### src/rtl/monobit_pkg.sv
// Shared encodings for the monobit bit generator and the monobit frequency tester.
package monobit_pkg;

  typedef enum logic [2:0] {
    MODE_LFSR = 3'd0,
    MODE_ZERO = 3'd1,
    MODE_ONE  = 3'd2,
    MODE_ALT  = 3'd3,
    MODE_AND  = 3'd4,
    MODE_OR   = 3'd5
  } mode_t;

  typedef enum logic [1:0] {
    IDLE = 2'd0,
    RUN  = 2'd1,
    DONE = 2'd2
  } state_t;

  // Feedback taps at bits 15, 13, 12 and 10.
  localparam logic [15:0] LFSR_TAPS    = 16'hB400;
  localparam logic [15:0] SEED_DEFAULT = 16'hACE1;

  function automatic logic mode_uses_lfsr(input logic [2:0] m);
    return (m == MODE_LFSR) || (m == MODE_AND) || (m == MODE_OR);
  endfunction

endpackage

### src/rtl/monobit_lfsr16.sv
// 16-bit Fibonacci LFSR with seed load and enable-gated step; a zero seed is replaced by SEED_INIT.
module monobit_lfsr16
  import monobit_pkg::*;
#(
  parameter logic [15:0] SEED_INIT = SEED_DEFAULT
) (
  input  logic        clk,
  input  logic        rst,
  input  logic        i_load,
  input  logic [15:0] i_seed,
  input  logic        i_en,
  output logic [1:0]  o_top
);

  logic [15:0] r_s;
  logic        w_fb;

  assign w_fb  = ^(r_s & LFSR_TAPS);
  assign o_top = r_s[15:14];

  always_ff @(posedge clk) begin
    if (rst) begin
      r_s <= SEED_INIT;
    end else if (i_load) begin
      r_s <= (i_seed == 16'h0000) ? SEED_INIT : i_seed;
    end else if (i_en) begin
      r_s <= {r_s[14:0], w_fb};
    end
  end

endmodule

### src/rtl/monobit_bitgen.sv
// Framed test-bit source: emits block_len bits over a valid/ready link and tallies the ones sent.
// Optional back-to-back streaming of blocks is enabled with `define MONOBIT_BITGEN_CONT_EN.
module monobit_bitgen #(
  parameter int          BLOCK_W      = 10,
  parameter logic [15:0] SEED_DEFAULT = monobit_pkg::SEED_DEFAULT
) (
  input  logic               clk,
  input  logic               rst,
  input  logic               seed_load,
  input  logic [15:0]        seed,
  input  logic [2:0]         mode,
  input  logic [BLOCK_W-1:0] block_len,
  input  logic               start,
`ifdef MONOBIT_BITGEN_CONT_EN
  input  logic               cont,
`endif
  output logic               bit_out,
  output logic               bit_valid,
  input  logic               bit_ready,
  output logic               bit_last,
  output logic               busy,
  output logic               done,
  output logic [BLOCK_W:0]   ones_count,
  output logic [1:0]         dbg_state
);

  import monobit_pkg::*;

  // Handshake: a bit transfers on any rising clk where bit_valid && bit_ready; while
  // bit_valid is high and bit_ready low, bit_out and bit_last hold their values.

  localparam logic [BLOCK_W:0] ONE_W = (BLOCK_W+1)'(1);

  state_t           r_state, w_next;
  logic [2:0]       r_mode;
  logic [BLOCK_W:0] r_rem, r_ones, w_len;
  logic             r_alt;
  logic [1:0]       w_top;
  logic             w_hs, w_last, w_bit, w_start, w_seed_ld;
  logic             w_restart, w_restart_d;
  logic [BLOCK_W:0] w_len_reload;

  assign w_start   = (r_state == IDLE) && start;
  assign w_seed_ld = (r_state == IDLE) && seed_load;
  assign w_hs      = bit_valid && bit_ready;
  assign w_last    = (r_state == RUN) && (r_rem == ONE_W);
  assign w_len     = (block_len == '0) ? {1'b1, {BLOCK_W{1'b0}}} : {1'b0, block_len};

`ifdef MONOBIT_BITGEN_CONT_EN
  logic [BLOCK_W:0] r_len;
  logic             r_restart;

  assign w_restart    = w_hs && w_last && cont;
  assign w_restart_d  = r_restart;
  assign w_len_reload = r_len;

  always_ff @(posedge clk) begin
    if (rst) begin
      r_len     <= '0;
      r_restart <= 1'b0;
    end else begin
      r_restart <= w_restart;
      if (w_start) r_len <= w_len;
    end
  end
`else
  assign w_restart    = 1'b0;
  assign w_restart_d  = 1'b0;
  assign w_len_reload = '0;
`endif

  always_ff @(posedge clk) begin
    if (rst) r_state <= IDLE;
    else     r_state <= w_next;
  end

  always_comb begin
    w_next = r_state;
    case (r_state)
      IDLE:    if (start) w_next = RUN;
      RUN:     if (w_hs && w_last && !w_restart) w_next = DONE;
      DONE:    w_next = IDLE;
      default: w_next = IDLE;
    endcase
  end

  always_comb begin
    w_bit = 1'b0;
    case (r_mode)
      MODE_LFSR: w_bit = w_top[1];
      MODE_ONE:  w_bit = 1'b1;
      MODE_ALT:  w_bit = r_alt;
      MODE_AND:  w_bit = w_top[1] & w_top[0];
      MODE_OR:   w_bit = w_top[1] | w_top[0];
      default:   w_bit = 1'b0;
    endcase
  end

  // The cycle after a back-to-back restart shows the finished total, so the tally restarts from 0 there.
  always_ff @(posedge clk) begin
    if (rst) begin
      r_mode <= '0;
      r_rem  <= '0;
      r_ones <= '0;
      r_alt  <= 1'b0;
    end else if (w_start) begin
      r_mode <= mode;
      r_rem  <= w_len;
      r_ones <= '0;
      r_alt  <= 1'b1;
    end else if (w_hs) begin
      r_ones <= (w_restart_d ? '0 : r_ones) + (BLOCK_W+1)'(bit_out);
      if (w_restart) begin
        r_rem <= w_len_reload;
        r_alt <= 1'b1;
      end else begin
        r_rem <= r_rem - ONE_W;
        r_alt <= ~r_alt;
      end
    end else if (w_restart_d) begin
      r_ones <= '0;
    end
  end

  monobit_lfsr16 #(
    .SEED_INIT(SEED_DEFAULT)
  ) u_lfsr (
    .clk    (clk),
    .rst    (rst),
    .i_load (w_seed_ld),
    .i_seed (seed),
    .i_en   (w_hs && mode_uses_lfsr(r_mode)),
    .o_top  (w_top)
  );

  assign bit_valid  = (r_state == RUN);
  assign bit_out    = (r_state == RUN) && w_bit;
  assign bit_last   = w_last;
  assign busy       = (r_state != IDLE);
  assign done       = (r_state == DONE) || w_restart_d;
  assign ones_count = r_ones;
  assign dbg_state  = r_state;

endmodule
### config.mk
export PLATFORM = ihp-sg13g2
export DESIGN_NAME = monobit_bitgen
export DESIGN_NICKNAME = d
export VERILOG_FILES = /design/src/rtl/monobit_pkg.sv /design/src/rtl/monobit_lfsr16.sv /design/src/rtl/monobit_bitgen.sv
export SDC_FILE = /design/constraint.sdc
export NUM_CORES = 1
export LEC_CHECK = 0
export BUFFER_PORTS_ARGS = -buffer_cell sg13g2_buf_2
export CAP_MARGIN = 0
export CORE_ASPECT_RATIO = 0.5
export CORE_MARGIN = 18
export CORE_UTILIZATION = 50
export DETAILED_ROUTE_END_ITERATION = 6
export PLACE_DENSITY = 0.8
export SLEW_MARGIN = 20
export SYNTH_ARGS = -nofsm -noshare
export SYNTH_HDL_FRONTEND = slang
export SYNTH_SLANG_ARGS = --single-unit
### constraint.sdc
create_clock -name clk -period 1.2 [get_ports clk]
set_clock_uncertainty 0.05 [all_clocks]
set_input_delay 0.06 -clock clk [delete_from_list [all_inputs] [get_ports clk]]
set_output_delay 0.06 -clock clk [all_outputs]
set_load 0.05 [all_outputs]
==> results of run 1 <==
metal layers:
metal,track usage [%],vias up
Metal5,0,-
Metal4,0.0792,0
Metal3,9.83,59
Metal2,21.4,1065
Metal1,-,1289
flip-flops by register name (all words and copies together), names as in the netlist:
name	flops
dbg_state	2
r_mode	3
u_lfsr.r_s	16
ones_count	11
r_rem	11
r_alt	1
worst max-delay path, cell delays in order, from the launching register on:
cell      delay (ps)
dfrbpq_2         190
or4_1            230
nor3_2           100
nand3_1          160
nor3_2           120
buf_8            120
per-stage QoR:
step	cell area (um^2)	setup TNS, ps	power (mW)	setup WS, ps	hold WS (ps)
after floorplan	4810	-1000	2.40	-90.0	110
after global placement	5390	0	2.51	40.6	183
after detailed placement	5390	-113	2.53	-39.3	184
after CTS	6020	-78.2	3.23	-65.8	2.71
after global routing	6320	-778	3.43	-117	3.68
final	6320	-153	3.29	-57.5	20.7
synthesized netlist by cell type:
| master | n | area share, % |
|---|---|---|
| nor3_1 | 17 | 3.5 |
| a21oi_1 | 25 | 5.1 |
| buf_8 | 1 | 0.53 |
| o21ai_1 | 15 | 3.1 |
| a22oi_1 | 1 | 0.24 |
| buf_2 | 4 | 0.81 |
| nand2_2 | 1 | 0.24 |
| nand2b_1 | 3 | 0.61 |
| or3_1 | 2 | 0.57 |
| nand2_1 | 15 | 2.4 |
| buf_4 | 1 | 0.33 |
| and2_1 | 3 | 0.61 |
| nand3b_1 | 2 | 0.57 |
| nor4_1 | 16 | 3.9 |
| a21o_1 | 1 | 0.28 |
| or2_1 | 1 | 0.20 |
| buf_1 | 9 | 1.5 |
| xor2_1 | 2 | 0.65 |
| nand4_1 | 4 | 0.98 |
| nor2b_1 | 13 | 2.6 |
| a221oi_1 | 7 | 2.3 |
| mux2_1 | 9 | 3.7 |
| and3_1 | 2 | 0.57 |
| nor3_2 | 3 | 1.1 |
| xnor2_1 | 18 | 5.9 |
| and4_1 | 2 | 0.65 |
| dfrbpq_1 | 44 | 48 |
| tiehi | 1 | 0.16 |
| inv_1 | 17 | 2.1 |
| nor2_1 | 29 | 4.7 |
| nand3_1 | 6 | 1.2 |
| or4_1 | 2 | 0.65 |
layout make-up:
class,count,share of cell area (%)
Clock inverter,4,0.344
Clock buffer,12,2.41
Multi-Input combinational cell,199,34.3
Sequential cell,44,34.5
Timing Repair Buffer,123,21.9
Inverter,17,1.46
Tie cell,44,5.05
kinds of logic after synthesis:
group	count (synthesis)	share of synthesized area, %
AOI/OAI and AO/OA	49	10.9
xor gates and xnor gates	20	6.51
buffers and inverters	32	5.21
DFF	44	48.4
muxes	9	3.66
other	1	0.163
and+or+nand+nor	121	25.2
cell usage in the layout (no fill, tap or decap), types with 15 or more instances in the layout:
cell,n
buf_2,54
nor2_1,27
inv_1,21
o21ai_1,15
a21oi_1,22
xnor2_1,18
tiehi,44
dlygate4sd3_1,22
buf_1,39
dfrbpq_1,30
worst max path at each step:
stage                   from        endpoint  slack, ps  depth (start not counted)
6_report            r_rem[6]        bit_last        -60                          5
5_1_grt             r_rem[6]        bit_last       -120                          5
4_1_cts             r_rem[6]        bit_last        -70                          5
3_5_place_dp    dbg_state[0]        r_rem[7]        -40                          7
3_3_place_gp   ones_count[5]  ones_count[10]         40                          5
2_1_floorplan   dbg_state[0]   ones_count[9]        -90                          6
power breakdown:
group / switching (mW) / internal, mW / total (mW)
sequential: 0.0475 / 2.07 / 2.12
combinational: 0.265 / 0.258 / 0.524
clock: 0.339 / 0.314 / 0.653
repair_timing:
item                       in CTS  in global routing
pin swaps                       7                 11
resized for setup              13                 31
setup endpoints to repair       9                 37
hold buffers                   22                  0
hold endpoints to repair       22                  0
setup buffers                   4                 12
==> summary.txt, run 1 <==
STA
  • Endpoints failing hold: 0
  • Post-layout min period: 1260 ps
  • Slew at the pin closest to its max-slew limit: 225 ps
  • RSZ-0062 raised after global routing: true
  • Max-slew violations: 0
  • Fmax: 795 MHz
  • Max-fanout violation count: 0
  • Slew margin rel.: 91.0%
  • Smallest setup slack after layout: -57.5 ps
  • Fin crit share: 105%
  • # setup viols final: 6

Die
  • Row cnt: 17
  • Core area: 0.00854 mm^2
  • IO Pins: 52
  • Tapcells: 0
  • Die Area: 0.0174 mm^2
  • Initial core utilization: 52.2%
  • Die Y: 103 um
  • Die X-Extent: 170 um

Global route
  • Largest net degree at the start of global routing: 9
  • Antenna violations before repair: 0
  • First-pass GRT wire length: 15200 um
  • GRT Residual Overflow: 0
  • Vias in the first global route: 2376
  • Total track usage: 7.47%

Flow run
  • Max-Cap Viols: 0

Route
  • Post-DRT Antenna Nets: 0
  • Detail Route Metal3 WL: 3620 um
  • Iteration-0 DRC Markers: 187
  • Vias post-DR: 2413
  • Wirelength per Cell: 22.0 um
  • Detailed-router iteration count before antenna repair: 7
  • Highest metal used: Metal4
  • Metal2 Wirelength: 5840 um
  • Drt total wl: 9740 um
  • DR WL Metal4: 280 um
  • Routed vias/inst: 5.45
  • DRC violations left: 2

Min path
  • Hold Path Depth: 3
  • Hold Path Origin: block_len[4]
  • HP Class: input pin to flip-flop
  • Hold endpoint: r_rem[4]

Clock tree
  • CTS tree: built
  • Clock sinks: 44
  • Worst-Skew Late Latency: 230 ps
  • CTS Buf Count: 9
  • Reg clk slew, reported paths: 50 ps
  • H-tree depth: 3
  • Clk root buf: buf_4
  • Clock tree buffer depth: 2

Placed design
  • IO Port Bufs: 51
  • Hpwl dp: 7220 um
  • Final GP Congestion: 0.525
  • Inst Count DP: 389

Layout
  • Inserted Diodes: 0
  • Area of the multi-input gates: 0.00217 mm^2
  • Finished Layout Cells: 443
  • # fillers: 373
  • FF+latch area: 0.00218 mm^2
  • Syn-to-layout area delta: 41.8%
  • Fin nets: 472
  • Share of cells above drive strength 1: 24.6%
  • Fin util: 74.0%

Logic synthesis
  • Gate Count Post-Synth: 276
  • Distinct cells, synth: 32
  • Avg Cell Area, Syn: 16.2 um^2
  • Number of synthesized register bits: 44
  • Ys Warns: 1
  • Seq/Total Area, Yosys: 48.4%
  • Synthesized area: 0.00446 mm^2

Critical path
  • Critical Path RT: 1090 ps
  • WP data arrival: 1150 ps
  • Crit path capture type: primary output
  • Worst r2r src: r_rem[6]
  • FF-to-FF path depth: 7
  • RR Endpoint: dbg_state[0]
  • Critical path type: flip-flop to primary output
  • Crit-path max FO: 3
  • Reg-to-reg slack, setup: -40 ps
  • CP startpoint kind: flip-flop

Power and ir drop
  • Leakage power: 185 nW
  • VDD IR max: 9.94 mV
  • Pwr dens: 521 mW/mm^2

Status
  • Status: finished, violations left
  • Failing checks: DRC, setup timing
Note: power is estimated with default switching activity, not from simulation.
==> inputs of run 2 (changes only) <==
REMOVE_ABC_BUFFERS = 1   (was not set)
==> run 2 against run 1 <==
  * Critical path depth is 1 higher
  * The flow finishes with violations (setup timing)
  * Clock power is 4.1% lower
  * First-iteration DRC count up 7.5%
  * Global-route usage is 0.14 points higher
  * Count of clock-buffer cells in the layout is 3 lower
  * Critical endpoint is now ones_count[10]
  * Register-to-register slack got worse by 40 ps
  * Setup slack worse by 20 ps
  * Non-clock buffer count grew 12
  * Hold slack worse by 2.4 ps
  * Sequential power about the same
  * Via count grew 6.2%
  * Fmax down 1.5%
==> summary.txt, run 2 (synthesized netlist as in run 1, its figures left out) <==
STA
  • WHS: 18.3 ps (was 20.7 ps)
  • Slew at the pin closest to its max-slew limit: 267 ps (was 225 ps)
  • Fin crit share: 106% (was 105%)
  • Endpoints failing hold: 0 (unchanged)
  • Slew margin rel.: 89.4% (was 91.0%)
  • Max-slew violations: 0 (unchanged)
  • Fmax: 783 MHz (was 795 MHz)
  • Smallest setup slack after layout: -77.1 ps (was -57.5 ps)
  • Post-layout min period: 1280 ps (was 1260 ps)
  • # setup viols final: 19 (was 6)
  • RSZ-0062 raised after global routing: true (unchanged)
  • Max-fanout violation count: 0 (unchanged)

Layout
  • Largest reg by FF count: u_lfsr.r_s (unchanged)
  • Most common cell after layout, fill and taps aside: buf_2 (unchanged)
  • Inserted Diodes: 0 (unchanged)
  • Syn-to-layout area delta: 45.0% (was 41.8%)
  • Max FFs per register: 16 (unchanged)
  • Share of cells above drive strength 1: 24.8% (was 24.6%)
  • Fin nets: 484 (was 472)
  • Commonest non-fill, non-tap cells in the layout: 57 x buf_2, 44 x tiehi, 39 x buf_1, 34 x dfrbpq_1, 27 x dlygate4sd3_1 (was 54 x buf_2, 44 x tiehi, 39 x buf_1, 30 x dfrbpq_1, 27 x nor2_1)

Clock tree
  • Clock sinks: 44 (unchanged)
  • Worst-Skew Late Latency: 230 ps (about the same)
  • CTS Buf Count: 9 (unchanged)
  • H-tree depth: 3 (unchanged)
  • Reg clk slew, reported paths: 40 ps (was 50 ps)
  • Clock tree buffer depth: 2 (unchanged)
  • CTS tree: built (unchanged)
  • Clk root buf: buf_4 (unchanged)

Global route
  • Antenna violations before repair: 0 (unchanged)
  • GRT Residual Overflow: 0 (unchanged)
  • Total track usage: 7.61% (was 7.47%)
  • Vias in the first global route: 2401 (was 2376)
  • First-pass GRT wire length: 15200 um (about the same)
  • Largest net degree at the start of global routing: 9 (unchanged)

Die
  • Die Area: 0.0174 mm^2 (unchanged)
  • Die X-Extent: 170 um (unchanged)
  • Tapcells: 0 (unchanged)
  • IO Pins: 52 (unchanged)
  • Row cnt: 17 (unchanged)
  • Initial core utilization: 52.2% (unchanged)
  • Die Y: 103 um (unchanged)
  • Core area: 0.00854 mm^2 (unchanged)

Route
  • Wirelength per Cell: 23.4 um (was 22.0 um)
  • Detailed-router iteration count before antenna repair: 4 (was 7)
  • Routed vias/inst: 5.67 (was 5.45)
  • Post-DRT Antenna Nets: 0 (unchanged)
  • Drt total wl: 10600 um (was 9740 um)
  • Vias post-DR: 2562 (was 2413)
  • Iteration-0 DRC Markers: 201 (was 187)
  • DRC violations left: 0 (was 2)

Critical path
  • CP startpoint kind: flip-flop (unchanged)
  • Worst path max stage delay: 210 ps (was 230 ps)
  • Setup crit start: ones_count[4] (was r_rem[6])
  • Crit path capture type: flip-flop (was primary output)
  • WP data arrival: 1330 ps (was 1150 ps)
  • Critical Path RT: 1250 ps (was 1090 ps)
  • Reg-to-reg slack, setup: -80 ps (was -40 ps)
  • Slowest cell on the critical path: or4_1 (unchanged)
  • Worst-path cell chain: and4_1 > nand4_1 > buf_1 > or4_1 > or3_1 > a21oi_2 (was or4_1 > nor3_2 > nand3_1 > nor3_2 > buf_8)
  • Critical path type: flip-flop to flip-flop (was flip-flop to primary output)
  • Crit-path max FO: 3 (unchanged)
  • Worst r2r src: ones_count[4] (was r_rem[6])

Min path
  • HP Class: input pin to flip-flop (unchanged)
  • Hold Path Origin: block_len[6] (was block_len[4])

Power and ir drop
  • Total power draw: 3.30 mW (was 3.29 mW)
  • VDD IR max: 16.3 mV (was 9.94 mV)
  • Pwr dens: 510 mW/mm^2 (was 521 mW/mm^2)
  • Leakage power: 184 nW (was 185 nW)

Flow run
  • Max-Cap Viols: 0 (unchanged)

Placed design
  • IO Port Bufs: 51 (unchanged)
  • Final GP Congestion: 0.534 (was 0.525)
  • Hpwl dp: 7070 um (was 7220 um)

Status
  • Status: finished, violations left (unchanged)
  • Failing checks: setup timing (was DRC, setup timing)
run 2: cell types whose count changed in the layout (fill, tap and decap cells not counted), sizes merged:
cell	previous run	this run
buf	113	117
dlygate4sd3	22	27
run 2: final cells by class:
type / instances / area (um^2)
clock inverter: 4 / 21.8
timing repair buffer: 135 / 1540
clock buffer: 9 / 131
inverter: 17 / 92.5
tie: 44 / 319
sequential: 44 / 2170
multi-input combinational: 199 / 2190
fill: 344 / 2080
run 2: metal layers:
metal,GRT usage (%),routed length [um]
Metal5,0,0
Metal4,0.185,619
Metal3,10.6,4100
Metal2,20.9,5870
run 2: power breakdown:
group	internal, mW	switching, mW
combinational	0.276	0.276
sequential	2.07	0.0483
clock	0.286	0.340
run 2: timing repair:
action / CTS / global route
endpoints found under the hold margin: 26 / 2
setup buffers: 2 / 22
pin swaps: 1 / 22
resized for setup: 17 / 38
hold buffers: 25 / 2
endpoints found under the setup margin: 8 / 34
run 2: final timing paths:
check | endpoint | depth (start not counted)
hold reg to reg | r_mode[1] | 2
setup / recovery | ones_count[10] | 6
hold / removal | r_rem[6] | 3
setup reg to reg | ones_count[10] | 6
run 2: stage by stage:
stage                     setup slack [ps]  instances  cell area [um^2]  utilization, %  TNS, ps
after floorplan                       -654        304              4630               -   -19360
after detailed placement             -10.2        389              5360            62.8    -18.8
after CTS                            -58.3        429              6020            70.5    -58.5
final                                -77.1        452              6460            75.7     -493
after global routing                  -150        452              6460            75.7    -1810
after global placement                39.4        389              5360            62.8        0
run 2: critical path: cells and delay by family (launching register included):
family          cells  cell delay, ps
buf+inv             1             110
flops               1             190
compound gates      1              60
simple gates        4             730
